`src/rtl/tuner_pkg.sv`:
```
// Shared definitions for the tuner note encoder: string period table,
// note code constants and the measurement FSM states.
package tuner_pkg;

  localparam logic [3:0] NOTE_E2    = 4'h0;
  localparam logic [3:0] NOTE_A2    = 4'h1;
  localparam logic [3:0] NOTE_D3    = 4'h2;
  localparam logic [3:0] NOTE_G3    = 4'h3;
  localparam logic [3:0] NOTE_B3    = 4'h4;
  localparam logic [3:0] NOTE_E4    = 4'h5;
  localparam logic [3:0] NOTE_FLAT  = 4'h6;
  localparam logic [3:0] NOTE_SHARP = 4'h7;
  localparam logic [3:0] NOTE_BAD   = 4'hE;
  localparam logic [3:0] NOTE_NONE  = 4'hF;

  typedef enum logic [1:0] {
    ST_SYNC,
    ST_MEASURE,
    ST_EVAL
  } state_t;

  // Target period of each open string in 50 MHz clock cycles.
  function automatic logic [23:0] target_period(input logic [2:0] sel);
    logic [23:0] period;
    period = 24'd0;
    case (sel)
      3'd0:    period = 24'd606722;
      3'd1:    period = 24'd454545;
      3'd2:    period = 24'd340531;
      3'd3:    period = 24'd255102;
      3'd4:    period = 24'd202478;
      3'd5:    period = 24'd151685;
      default: period = 24'd0;
    endcase
    return period;
  endfunction

  function automatic logic [3:0] note_for_string(input logic [2:0] sel);
    logic [3:0] code;
    code = NOTE_BAD;
    case (sel)
      3'd0:    code = NOTE_E2;
      3'd1:    code = NOTE_A2;
      3'd2:    code = NOTE_D3;
      3'd3:    code = NOTE_G3;
      3'd4:    code = NOTE_B3;
      3'd5:    code = NOTE_E4;
      default: code = NOTE_BAD;
    endcase
    return code;
  endfunction

endpackage

```
`src/rtl/zero_cross_det.sv`:
```
// Hysteretic rising zero-crossing detector: arms on a sample at or below -HYST,
// fires xing on the next sample at or above +HYST.
module zero_cross_det #(
  parameter int SAMPLE_W = 16,
  parameter logic signed [SAMPLE_W-1:0] HYST = 16'sd512
) (
  input  logic                clk,
  input  logic                reset,
  input  logic                sample_valid,
  input  logic [SAMPLE_W-1:0] sample,
  output logic                xing
);

  logic armed;
  logic arm_cond;
  logic fire_cond;

  assign arm_cond  = $signed(sample) <= -HYST;
  assign fire_cond = armed && ($signed(sample) >= HYST);
  assign xing      = sample_valid && fire_cond;

  always_ff @(posedge clk) begin
    if (reset) begin
      armed <= 1'b0;
    end else if (sample_valid) begin
      if (fire_cond) begin
        armed <= 1'b0;
      end else if (arm_cond) begin
        armed <= 1'b1;
      end
    end
  end

endmodule

```
`src/rtl/note_encoder.sv`:
```
// Tuner pitch measurement: averages 2**AVG_LOG2 crossing periods and encodes
// in-tune / flat / sharp / invalid-selection / no-signal as a 4-bit note code.
module note_encoder
  import tuner_pkg::*;
#(
  parameter int SAMPLE_W = 16,
  parameter int CNT_W = 24,
  parameter int AVG_LOG2 = 2,
  parameter int TOL_SHIFT = 6,
  parameter logic signed [SAMPLE_W-1:0] HYST = 16'sd512,
  parameter int unsigned TIMEOUT_CYC = 2_500_000,
  parameter int PERIOD_SHIFT = 0
) (
  input  logic                clk,
  input  logic                reset,
  input  logic                sample_valid,
  input  logic [SAMPLE_W-1:0] sample,
  input  logic [2:0]          string_sel,
  output logic [3:0]          note_code,
  output logic                code_valid
);

  localparam int W = CNT_W + 2;
  localparam logic [AVG_LOG2:0] N_LAST = (AVG_LOG2 + 1)'(2 ** AVG_LOG2 - 1);
  localparam logic [CNT_W-1:0] TIMEOUT = CNT_W'(TIMEOUT_CYC);

  logic xing;
  logic [CNT_W-1:0] cnt_q;
  logic [CNT_W-1:0] acc_q, acc_n;
  logic [AVG_LOG2:0] n_q, n_n;
  logic [3:0] code_q, code_n;
  logic valid_q, valid_n;
  logic [2:0] sel_q;
  state_t state_q, state_n;

  logic [CNT_W:0] acc_add;
  logic [CNT_W-1:0] acc_sum;
  logic [W-1:0] period_w, target_sum, tol, upper, lower, acc_w;
  logic [3:0] decision;
  logic sel_bad, sel_changed, timeout;

  zero_cross_det #(
    .SAMPLE_W(SAMPLE_W),
    .HYST(HYST)
  ) u_zcd (
    .clk(clk),
    .reset(reset),
    .sample_valid(sample_valid),
    .sample(sample),
    .xing(xing)
  );

  // Period counter: restarts on every crossing, sticks at all-ones when starved.
  always_ff @(posedge clk) begin
    if (reset) begin
      cnt_q <= '0;
    end else if (xing) begin
      cnt_q <= '0;
    end else if (cnt_q != '1) begin
      cnt_q <= cnt_q + 1'b1;
    end
  end

  assign acc_add = {1'b0, acc_q} + {1'b0, cnt_q};
  assign acc_sum = acc_add[CNT_W] ? '1 : acc_add[CNT_W-1:0];

  // The comparison uses the sum including the closing period, so the code
  // is registered on the very edge that ends the final crossing cycle.
  assign period_w   = W'(target_period(string_sel)) >> PERIOD_SHIFT;
  assign target_sum = period_w << AVG_LOG2;
  assign tol        = target_sum >> TOL_SHIFT;
  assign upper      = target_sum + tol;
  assign lower      = target_sum - tol;
  assign acc_w      = W'(acc_sum);

  always_comb begin
    decision = note_for_string(string_sel);
    if (acc_w > upper) begin
      decision = NOTE_FLAT;
    end else if (acc_w < lower) begin
      decision = NOTE_SHARP;
    end
  end

  assign sel_bad     = (string_sel >= 3'd6);
  assign sel_changed = (string_sel != sel_q);
  assign timeout     = (cnt_q >= TIMEOUT);

  always_ff @(posedge clk) begin
    if (reset) begin
      state_q <= ST_SYNC;
      acc_q   <= '0;
      n_q     <= '0;
      code_q  <= NOTE_NONE;
      valid_q <= 1'b0;
      sel_q   <= '0;
    end else begin
      state_q <= state_n;
      acc_q   <= acc_n;
      n_q     <= n_n;
      code_q  <= code_n;
      valid_q <= valid_n;
      sel_q   <= string_sel;
    end
  end

  // Priority: invalid selection, then timeout, then selection change, then crossings.
  always_comb begin
    state_n = state_q;
    acc_n   = acc_q;
    n_n     = n_q;
    code_n  = code_q;
    valid_n = 1'b0;

    if (sel_bad) begin
      state_n = ST_SYNC;
      acc_n   = '0;
      n_n     = '0;
      if (code_q != NOTE_BAD) begin
        code_n  = NOTE_BAD;
        valid_n = 1'b1;
      end
    end else if (timeout) begin
      state_n = ST_SYNC;
      acc_n   = '0;
      n_n     = '0;
      if (code_q != NOTE_NONE) begin
        code_n  = NOTE_NONE;
        valid_n = 1'b1;
      end
    end else begin
      unique case (state_q)
        ST_SYNC: begin
          if (xing) begin
            state_n = ST_MEASURE;
            acc_n   = '0;
            n_n     = '0;
          end
        end
        ST_MEASURE, ST_EVAL: begin
          state_n = ST_MEASURE;
          if (sel_changed) begin
            state_n = ST_SYNC;
            acc_n   = '0;
            n_n     = '0;
          end else if (xing) begin
            if (n_q == N_LAST) begin
              state_n = ST_EVAL;
              code_n  = decision;
              valid_n = 1'b1;
              acc_n   = '0;
              n_n     = '0;
            end else begin
              acc_n = acc_sum;
              n_n   = n_q + 1'b1;
            end
          end
        end
        default: begin
          state_n = ST_SYNC;
          acc_n   = '0;
          n_n     = '0;
        end
      endcase
    end
  end

  assign note_code  = code_q;
  assign code_valid = valid_q;

endmodule

```
`config.mk`:
```
export PLATFORM = ihp-sg13g2
export DESIGN_NAME = note_encoder
export DESIGN_NICKNAME = d
export VERILOG_FILES = /design/src/rtl/tuner_pkg.sv /design/src/rtl/zero_cross_det.sv /design/src/rtl/note_encoder.sv
export SDC_FILE = /design/constraint.sdc
export NUM_CORES = 1
export LEC_CHECK = 0
export BUFFER_PORTS_ARGS = -buffer_cell sg13g2_buf_4
export CAP_MARGIN = 20
export CORE_MARGIN = 30
export CORE_UTILIZATION = 30
export DETAILED_ROUTE_END_ITERATION = 16
export PLACE_DENSITY = 0.45
export SKIP_LAST_GASP = 1
export SYNTH_ARGS = -nofsm -noshare
export SYNTH_HDL_FRONTEND = slang
export SYNTH_SLANG_ARGS = --single-unit
```
`constraint.sdc`:
```
create_clock -name clk -period 2.1 [get_ports clk]
set_input_delay 0.105 -clock clk [delete_from_list [all_inputs] [get_ports clk]]
set_output_delay 0.105 -clock clk [all_outputs]
set_load 0.02 [all_outputs]
```
==> Yosys cells after proc, flatten, opt, wreduce, memory -nomap -nowiden <==
Index checks and enable logic that the tools add are counted.
Widths: inputs -> output; s select.
{ "word_totals": {"reg_bits": 62, "input_bits": 22, "output_inout_bits": 5, "word_cells": 88} }
{ "classes": {"add_sub_neg": 5, "n_lt_le_gt_ge": 6, "n_eq_ne": 17, "mux": 38, "n_reduce_logical": 14} }
{ "ops": {"columns": ["cell", "n"], "rows": [
  ["$mux 24", 5],
  ["$pmux 20 s6", 1],
  ["$pmux 24 s2", 1],
  ["$mux 4", 10],
  ["$add 26x20->26", 1],
  ["$gt 24x26->1", 1],
  ["$lt 24x26->1", 1],
  ["$sub 26x20->26", 1],
  ["$add 24x24->25", 1],
  ["$add 24x1->24 const B", 1],
  ["$ge 24x22->1 const B", 1],
  ["$ne 24x24->1 const B", 1],
  ["$pmux 4 s6", 1],
  ["$ge 16x11->1 const B", 1],
  ["$le 16x10->1 const B", 1],
  ["$mux 3", 4],
  ["$mux 1", 10],
  ["$eq 3x2->1 const B", 3],
  ["$ne 3x2->1 const B", 3],
  ["$reduce_bool 3->1", 3],
  ["$mux 2", 4],
  ["$ne 4x4->1 const B", 2],
  ["$eq 3x3->1 const B", 2],
  ["$pmux 3 s2", 1],
  ["16 further kinds", 20]
]} }

==> Logic depth before layout (Yosys ltp) <==
Gate-level depths: netlist (run 1).
{ "depth": {"ltp_word": 12, "mapped_depth": 19, "mapped_depth_nobuf": 13} }

==> By module <==
A second synthesis (run 1) with hierarchy kept.
{ "hier_totals": {"cells_unflattened": 1120, "area_unflattened_um2": 13688.2} }
{ "modules_own_cells": {"columns": ["module", "n_inst", "cells_each", "area_per_inst_um2", "seq_area_each_um2"], "rows": [
  ["note_encoder", 1, 1102, 13448.7, 2988.3],
  ["zero_cross_det", 1, 18, 239.5, 49.0]
]} }

==> Worst setup path before layout (run 1) <==
OpenSTA, ideal clock, no wires.
{ "synth_path": {"kind": "register -> register", "from": "register cnt_q[0]", "to": "register code_q[1] (netlist: note_code[1])", "setup_time_ns": 0.121, "t_arrival_ns": 2.104, "required_ns": 1.979, "path_slack_ns": -0.125, "stages_incl_launch_ff": 18, "path_buffers": 4, "path_cell_list": "dfrbpq_1 buf_16 a22oi_1 buf_4 o21ai_1 a221oi_1 buf_4 a21o_1 mux2_1 or2_1 buf_1 mux2_1 o21ai_1 o21ai_1 nand4_1 and4_1 or3_2 a21oi_2"} }
{ "synth_via": {"elab_chain_cells": 11, "elab_cells_between_ends": 19} }
{ "synth_rtl": {"columns": ["item", "line", "text"], "rows": [
  ["start, declared", "note_encoder.sv:28", "logic [CNT_W-1:0] cnt_q;"],
  ["start signal, assigned", "note_encoder.sv:60", "cnt_q <= cnt_q + 1'b1;"],
  ["$add 24x24->25", "note_encoder.sv:64", "assign acc_add = {1'b0, acc_q} + {1'b0, cnt_q};"],
  ["$mux 24", "note_encoder.sv:65", "assign acc_sum = acc_add[CNT_W] ? '1 : acc_add[CNT_W-1:0];"],
  ["$lt 24x26->1", "note_encoder.sv:80", "end else if (acc_w < lower) begin"],
  ["$mux 4", "note_encoder.sv:80", null],
  ["$mux 4", "note_encoder.sv:78", "if (acc_w > upper) begin"],
  ["$mux 4", "note_encoder.sv:147", "if (n_q == N_LAST) begin"],
  ["$mux 4", "note_encoder.sv:146", "end else if (xing) begin"],
  ["$mux 4", "note_encoder.sv:142", "if (sel_changed) begin"],
  ["$mux 4", "note_encoder.sv:132", "unique case (state_q)"],
  ["$mux 4", "note_encoder.sv:123", "end else if (timeout) begin"],
  ["$mux 4", "note_encoder.sv:115", "if (sel_bad) begin"],
  ["end signal, assigned", "note_encoder.sv:101", "code_q <= code_n;"],
  ["end, declared", "note_encoder.sv:31", "logic [3:0] code_q, code_n;"]
]} }
Several ways; a longest one is shown, not always the timed one. The select of a mux whose other input is x is not followed.
A chain may end at the register's enable or synchronous reset.

==> Worst setup path after layout (run 1) <==
{ "layout_path": {"from": "register acc_q[0]", "to": "register code_q[2] (netlist: note_code[2])"} }
{ "layout_via": {"elab_chain_cells": 11, "elab_cells_between_ends": 12} }
{ "layout_rtl": {"columns": ["item", "line", "text"], "rows": [
  ["start, declared", "note_encoder.sv:29", "logic [CNT_W-1:0] acc_q, acc_n;"],
  ["start signal, assigned", "note_encoder.sv:99", "acc_q <= acc_n;"],
  ["$add 24x24->25 (*)", "note_encoder.sv:64", null],
  ["$mux 24 (*)", "note_encoder.sv:65", null],
  ["$lt 24x26->1", "note_encoder.sv:80", null],
  ["$mux 4", "note_encoder.sv:80", null],
  ["$mux 4 (*)", "note_encoder.sv:78", null],
  ["$mux 4 (*)", "note_encoder.sv:147", null],
  ["$mux 4 (*)", "note_encoder.sv:146", null],
  ["$mux 4 (*)", "note_encoder.sv:142", null],
  ["$mux 4 (*)", "note_encoder.sv:132", null],
  ["$mux 4 (*)", "note_encoder.sv:123", null],
  ["$mux 4 (*)", "note_encoder.sv:115", null]
]} }
Mark *: on every way between the ends. The rest lies on a longest branch, timed or not. The select of a mux whose other input is x is not followed.

==> flow_summary.yaml, run 1 <==
routing:
  wl_per_cell_um: 25.6
  drt-pass1-iter-count: 4
  drcViolationCount: 0
  wl_um: 40200
  vias: 9166
  drtIter0Drc: 394
  antenna_left: 0
  vias_per_cell: 5.83
clocking:
  clockBufferDepth: 2
  cts_made_buffers: 17
  cts.sinks: 62
  clk_pin_slew_ps: 30
  cts-root-buf: "buf_8"
  cts_max_level: 4
  clkLatencyLatePin_ps: 320
  cts_tree: "done"
setup_path:
  critPathLaunchType: "flip-flop"
  critical_path_class: "flip-flop to flip-flop"
  endpoint_kind: "flip-flop"
  critPathMaxFanout: 4
  crit_arrival_ps: 2740
  cp.required_ps: 2270
placed_design:
  port_buffers: 26
  place_congestion: 0.511
  pre_cts_ws_ps: -505
  hpwl_um: 33500
  post-place-cells: 1509
floorplanning:
  die_y_um: 269
  row_count: 55
  die_width_um: 269
  start_util_pct: 30.2
  design.portCount: 27
  die-area_mm2: 0.0723
  core_mm2: 0.0433
  taps: 0
power_and_ir_drop:
  pwr-share-clk_pct: 47.7
  p_per_area_mw_per_mm2: 204
  p_leak_uw: 1.66
  pwr-share-comb_pct: 7.9
  ir_drop_mv: 14.5
  power.share.sequential_pct: 44.4
  p_sw_uw: 686
  internal_power_uw: 2930
  swShare_pct: 19.0
sta:
  fin_skew_ps: 41.0
  worstMarginPinSlew_ps: 361
  hold_ws_ps: 187
  totalNegativeSetupSlack_ps: -1390
  fin_crit_sh_pct: 123
  hold_violations: 0
  slew_headroom_pct: 85.6
  slew_violations: 0
  timing.fmax_mhz: 388
  period_needed_ps: 2580
  worst_slack_ps: -476
  drv_fanout: 1
  setup_viol: 3
  rsz0062_at_grt: "true"
flow_run:
  cap_violations: 0
global_route:
  antenna_found_initial: 0
  grt_pass1_vias: 9223
  grt_first_pass_wirelength_um: 61400
  grt_max_degree: 17
  track_usage_pct: 7.36
  grt_remaining_overflow: 0
yosys:
  synthCells: 1057
  ys_types: 41
  yosysSeqAreaShare_pct: 23.2
  syn_avg_cell_area_um2: 12.4
  syn_area_mm2: 0.0131
  ys.flop_type: "dfrbpq_1"
  synth_warnings: 1
  ys_seq_elements: 62
outcome:
  violations: "max-fanout violations, negative setup slack"
  status: "complete, but fails checks"
layout:
  final_util_pct: 40.9
  final_cell_mix: "buf_1 (436), nor2_1 (131), o21ai_1 (102), nand2_1 (90), a21oi_1 (74)"
  nets: 1580
  areaGrowthSynthToFinish_pct: 35.4
  final_common_cell: "buf_1"
  num_antenna_cells: 0
  final_cells: 1571
  drive_above_1_share_pct: 11.8
min_path:
  worstHoldPathType: "input pin to flip-flop"
## timing repair
item                                    CTS  global route
endpoints found under the setup margin    4            24
resized for setup                         7            42
hold buffers                              3             0
pin swaps                                12            35
endpoints found under the hold margin     4             0
setup buffers                             8            20
## layout make-up
| type | count | area, um2 |
|---|---|---|
| clock inverter | 2 | 10.9 |
| inverter | 24 | 131 |
| tie | 62 | 450 |
| timing repair buffer | 529 | 4410 |
| clock buffer | 30 | 844 |
| fill | 2922 | 25600 |
| sequential | 62 | 3060 |
| multi-input combinational | 862 | 8810 |
## kinds of logic (layout without fill, tap and decap cells)
group	after synthesis	in the layout	synth area share, %
AND/OR/NAND/NOR	480	480	32.7
AO/OA/AOI/OAI	299	299	24.0
buffers and inverters	132	585	10.4
XOR/XNOR	68	68	7.54
flip-flops	62	62	23.2
multiplexers	15	15	2.09
other	1	62	0.0555
## layer usage
metal   global-route usage [%]  wire length (um)  part of all wire [%]
Metal5                       0                 0                     0
Metal4                   0.392              1800                   4.5
Metal3                    12.1             18200                    45
Metal2                    17.5             20200                    50
## flip-flops by register name, summed over array words and instances (netlist names)
| signal | cells |
|---|---|
| cnt_q | 24 |
| acc_q | 24 |
| state_q | 2 |
| note_code | 4 |
| code_valid | 1 |
| sel_q | 3 |
| n_q | 3 |
| u_zcd.armed | 1 |
## critical path: stages (launching register included)
cell	delay, ps
dfrbpq_1	180
a22oi_1	120
buf_2	120
o21ai_1	60
a221oi_1	170
buf_2	130
a221oi_1	110
buf_2	130
nand2b_1	100
buf_4	100
a221oi_1	150
buf_2	120
a21oi_1	60
nand2b_1	110
a221oi_1	240
nand3_1	150
nor4_2	190
or3_2	170
a21oi_2	50
## power groups by stage
| stage | registers [uW] | clock network, uW | logic [uW] |
|---|---|---|---|
| floorplan | 1620 | 0 | 173 |
| global placement | 1620 | 0 | 276 |
| detailed placement | 1620 | 0 | 274 |
| CTS | 1610 | 1780 | 281 |
| global route | 1610 | 1860 | 314 |
| finish | 1610 | 1730 | 285 |
## synthesized netlist by cell type, types with 24 or more instances
master	count	area share, %
buf_1	44	2.4
a22oi_1	42	3.5
nand2_1	93	5.2
inv_1	24	1.0
a21oi_1	78	5.4
nand3_1	38	2.6
xor2_1	30	3.3
nor2_1	136	7.5
a221oi_1	36	4.0
dfrbpq_1	62	23
buf_4	29	3.2
a21o_1	34	3.3
and2_1	38	2.6
o21ai_1	102	7.1
xnor2_1	38	4.2
buf_2	26	1.8
## per-stage QoR
stage | total power (uW) | area, um2
detailed placement | 1900 | 16400
CTS | 3660 | 17400
global route | 3780 | 17700
finish | 3620 | 17700
floorplan | 1800 | 13500
global placement | 1900 | 16400
## worst paths after layout
path / from / to / slack (ps) / depth (start not counted)
max: acc_q[0] / note_code[2] / -480 / 18
min: sample_valid / u_zcd.armed / 190 / 5
max reg2reg: acc_q[0] / note_code[2] / -480 / 18
min reg2reg: n_q[2] / n_q[2] / 280 / 2
Power figures use the tool's default switching activity.
==> inputs of run 2 (changes only) <==
--- a/config.mk
+++ b/config.mk
@@ -8,9 +8,9 @@
 export BUFFER_PORTS_ARGS = -buffer_cell sg13g2_buf_4
 export CAP_MARGIN = 20
 export CORE_MARGIN = 30
-export CORE_UTILIZATION = 30
+export CORE_UTILIZATION = 55
 export DETAILED_ROUTE_END_ITERATION = 16
-export PLACE_DENSITY = 0.45
+export PLACE_DENSITY = 0.74
 export SKIP_LAST_GASP = 1
 export SYNTH_ARGS = -nofsm -noshare
 export SYNTH_HDL_FRONTEND = slang
==> flow_summary.yaml, run 2 (same netlist as run 1, synthesis figures left out) <==
setup_path:
  rr_startpoint: "acc_q[1]"
  endpoint: "note_code[2]"
  endpoint_kind: "flip-flop"
  critPathLaunchType: "flip-flop"
  r2r_cells: 18
  r2r_end: "note_code[2]"
  cp.required_ps: 2290
  critPathMaxFanout: 4
  critical_path_class: "flip-flop to flip-flop"
  rrSetupSlack_ps: -340
  crit_arrival_ps: 2630
  startpoint: "acc_q[1]"
global_route:
  grt_pass1_vias: 8886
  grt_max_degree: 17
  track_usage_pct: 10.7
  grt_first_pass_wirelength_um: 56900
  antenna_found_initial: 0
  grt_remaining_overflow: 0
placed_design:
  pre_cts_ws_ps: -318
  place_congestion: 0.572
  port_buffers: 26
  post-place-cells: 1465
  hpwl_um: 29700
floorplanning:
  core_mm2: 0.0232
  taps: 0
  design.portCount: 27
  die_width_um: 214
  die-area_mm2: 0.0459
  start_util_pct: 56.4
  row_count: 40
  die_y_um: 214
min_path:
  hold_depth: 3
  worstHoldPathType: "input pin to flip-flop"
sta:
  hold_violations: 0
  setup_viol: 4
  worst_slack_ps: -345
  worstMarginPinSlew_ps: 527
  timing.fmax_mhz: 409
  fin_skew_ps: 17.4
  rsz0062_at_grt: "true"
  slew_violations: 0
  totalNegativeSetupSlack_ps: -1030
  fin_crit_sh_pct: 116
  drv_fanout: 1
  period_needed_ps: 2440
  slew_headroom_pct: 79.0
flow_run:
  cap_violations: 0
layout:
  final_common_cell: "buf_1"
  drive_above_1_share_pct: 11.6
  final_cell_mix: "buf_1 (426), nor2_1 (130), o21ai_1 (102), nand2_1 (85), a21oi_1 (75)"
  num_antenna_cells: 0
  final_util_pct: 75.4
  final_cells: 1544
  nets: 1553
  areaGrowthSynthToFinish_pct: 33.8
clocking:
  cts.sinks: 62
  clkLatencyLatePin_ps: 310
  clockBufferDepth: 2
  cts_tree: "done"
  cts_made_buffers: 17
  cts-root-buf: "buf_8"
  clk_pin_slew_ps: 30
  cts_max_level: 4
routing:
  drcViolationCount: 0
  drt-pass1-iter-count: 5
  wl_um: 37600
  wl_per_cell_um: 24.3
  vias_per_cell: 6.25
  antenna_left: 0
  drtIter0Drc: 849
  vias: 9648
outcome:
  violations: "max-fanout violations, negative setup slack"
  status: "complete, but fails checks"
power_and_ir_drop:
  ir_drop_mv: 13.0
  p_per_area_mw_per_mm2: 206
  p_leak_uw: 0.460
  total_power_uw: 3600
==> run 2: cell count changes in the layout (fill, tap and decap cells not counted), sizes merged <==
cell,change
buf,-26
dlygate4sd3,-1
==> run 2: worst min path at each step <==
stage | start | to | slack [ps]
global route | string_sel[1] | sel_q[1] | 20
detailed placement | reset | sel_q[1] | 270
CTS | string_sel[1] | sel_q[1] | 40
floorplan | sample[15] | u_zcd.armed | 210
global placement | reset | sel_q[2] | 270
finish | string_sel[1] | sel_q[1] | 50
==> run 2: power breakdown <==
part	internal, uW	switching, uW	total [uW]
registers	1600	5.07	1610
logic	109	172	281
clock network	1210	496	1710
total	2920	673	3600
==> run 2: timing repair <==
action / CTS / global route
pin swaps: 35 / 30
hold endpoints to repair: 4 / 0
setup endpoints to repair: 3 / 29
resized for setup: 29 / 26
hold buffers: 2 / 0
setup buffers: 29 / 16
==> run 2: per-layer routing <==
metal	track usage (%)	vias up	routed length (um)
Metal1	-	4668	-
Metal2	27.1	4324	18300
Metal3	16.3	628	15400
Metal4	0.393	28	3570
Metal5	0.191	-	256
==> run 2: area by class of cell <==
class	instances	area (um2)
multi-input cells	862	8860
fillers	1152	5720
repair buffers	502	4150
flip-flops and latches	62	3060
clock buffers	30	844
tie cells	62	450
inverters	24	131
clock inverters	2	10.9
==> run 2: through the flow <==
step | cell area [um2] | hold WS, ps
floorplan | 13500 | 213
detailed placement | 16000 | 267
finish | 17500 | 51.5
global placement | 16000 | 268
global route | 17500 | 24.7
CTS | 17300 | 35.4
==> run 2: critical path, cell delays in order (launching register included) <==
cell      delay (ps)
dfrbpq_2         190
buf_2             90
nor2_2           100
o21ai_1           80
a221oi_1         180
buf_2            150
buf_1             90
and3_2           190
nor4_2            70
nor3_2           130
xor2_1           220
buf_2            140
and4_1           160
a221oi_1          40
buf_2            110
a21oi_1           80
nor2_1            70
or3_2            200
a21oi_2           60
==> inputs of run 3 (changes only) <==
--- a/config.mk
+++ b/config.mk
@@ -6,11 +6,10 @@
 export NUM_CORES = 1
 export LEC_CHECK = 0
 export BUFFER_PORTS_ARGS = -buffer_cell sg13g2_buf_4
-export CAP_MARGIN = 20
 export CORE_MARGIN = 30
-export CORE_UTILIZATION = 55
+export CORE_UTILIZATION = 50
 export DETAILED_ROUTE_END_ITERATION = 16
-export PLACE_DENSITY = 0.74
+export PLACE_DENSITY = 0.68
 export SKIP_LAST_GASP = 1
 export SYNTH_ARGS = -nofsm -noshare
 export SYNTH_HDL_FRONTEND = slang
==> flow_summary.yaml, run 3 (same netlist as run 1, synthesis figures left out) <==
outcome:
  status: "complete, but fails checks"
  violations: "max-fanout violations, negative setup slack"
setup_path:
  critPathMaxFanout: 6
  crit_arrival_ps: 2680
  critical_path_class: "flip-flop to flip-flop"
  critPathLaunchType: "flip-flop"
  cp.required_ps: 2280
  endpoint_kind: "flip-flop"
clocking:
  clockBufferDepth: 2
  clk_pin_slew_ps: 30
  cts-root-buf: "buf_8"
  cts_max_level: 4
  cts_tree: "done"
  clkLatencyLatePin_ps: 300
  cts.sinks: 62
  cts_made_buffers: 17
floorplanning:
  design.portCount: 27
  die_y_um: 222
  taps: 0
  die_width_um: 222
  die-area_mm2: 0.0492
  core_mm2: 0.0256
  start_util_pct: 51.1
  row_count: 42
sta:
  hold_violations: 0
  hold_ws_ps: 136
  setup_viol: 4
  slew_headroom_pct: 78.0
  rsz0062_at_grt: "true"
  timing.fmax_mhz: 400
  totalNegativeSetupSlack_ps: -1390
  drv_fanout: 1
  worstMarginPinSlew_ps: 551
  period_needed_ps: 2500
  fin_skew_ps: 5.39
  worst_slack_ps: -402
  slew_violations: 0
  fin_crit_sh_pct: 119
layout:
  final_common_cell: "buf_1"
  fin_area_mm2: 0.0174
  areaGrowthSynthToFinish_pct: 32.8
  final_cell_mix: "buf_1 (399), nor2_1 (131), o21ai_1 (102), nand2_1 (91), a21oi_1 (75)"
  num_antenna_cells: 0
  nets: 1537
  final_cells: 1528
  drive_above_1_share_pct: 11.0
placed_design:
  hpwl_um: 29300
  port_buffers: 26
  place_congestion: 0.541
  post-place-cells: 1455
  placedInstanceArea_mm2: 0.0160
routing:
  drtIter0Drc: 799
  drt-pass1-iter-count: 5
  wl_um: 36900
  vias: 9361
  vias_per_cell: 6.13
  wl_per_cell_um: 24.2
  drcViolationCount: 0
  antenna_left: 0
power_and_ir_drop:
  power.share.sequential_pct: 44.8
  pwr-share-clk_pct: 47.4
  p_sw_uw: 667
  ir_drop_mv: 21.0
  pwr-share-comb_pct: 7.8
  swShare_pct: 18.6
  p_per_area_mw_per_mm2: 207
  internal_power_uw: 2920
  total_power_uw: 3590
  p_leak_uw: 0.602
global_route:
  grt_remaining_overflow: 0
  antenna_found_initial: 0
  grt_first_pass_wirelength_um: 56200
  track_usage_pct: 9.87
  grt_pass1_vias: 8727
  grt_max_degree: 17
flow_run:
  cap_violations: 0
min_path:
  worstHoldPathType: "input pin to flip-flop"
-- run 3: worst paths after layout --
path	depth (start not counted)	startpoint	slack (ps)	to
worst min-delay path	3	string_sel[0]	140	sel_q[0]
worst min register to register	2	n_q[2]	280	n_q[2]
worst max register to register	19	acc_q[1]	-400	note_code[2]
worst max-delay path	19	acc_q[1]	-400	note_code[2]
-- run 3: metal layers --
metal   share of wire (%)  wire, um  GRT usage [%]
Metal5                1.0       370          0.171
Metal3                 41     15100           14.9
Metal4                9.3      3450          0.661
Metal2                 49     18000           24.9
-- run 3: cell type report --
cell class                      count  area [um2]
Timing Repair Buffer              486        4120
Fill cell                        1403        8230
Tie cell                           62         450
Sequential cell                    62        3050
Multi-Input combinational cell    862        8780
Clock buffer                       30         844
Clock inverter                      2        10.9
Inverter                           24         131
-- run 3: metrics by stage --
| step | setup slack (ps) | util, % |
|---|---|---|
| floorplan | -102 | - |
| global placement | -350 | 62.4 |
| detailed placement | -363 | 62.4 |
| CTS | -298 | 67.1 |
| global route | -570 | 67.9 |
| finish | -402 | 67.9 |
-- run 3: worst max-delay path, cell delays in order (launching register included) --
cell and delay (ps):
dfrbpq_1 190, buf_2 100, nor2_2 60, o21ai_1 100, a221oi_1 110, buf_2 110
a221oi_1 180, buf_2 160, buf_8 90, nor2b_2 40, buf_8 80, o21ai_1 130
buf_1 120, a21oi_1 70, a221oi_1 160, a21o_1 140, nand4_1 130, and4_1 130
or3_2 200, a21oi_2 70
-- run 3: timing repair --
action                                  CTS  global route
endpoints found under the hold margin     4             0
endpoints found under the setup margin    3             9
resized for setup                        24            16
pin swaps                                29            32
hold buffers                              2             0
setup buffers                            24            16
cloned                                    0             0
-- run 3: power groups by stage --
| stage | combinational, uW | sequential, uW | clock [uW] |
|---|---|---|---|
| 2_1_floorplan | 173 | 1620 | 0 |
| 3_3_place_gp | 257 | 1620 | 0 |
| 3_5_place_dp | 258 | 1620 | 0 |
| 4_1_cts | 264 | 1610 | 1730 |
| 5_1_grt | 302 | 1610 | 1790 |
| 6_report | 279 | 1610 | 1700 |
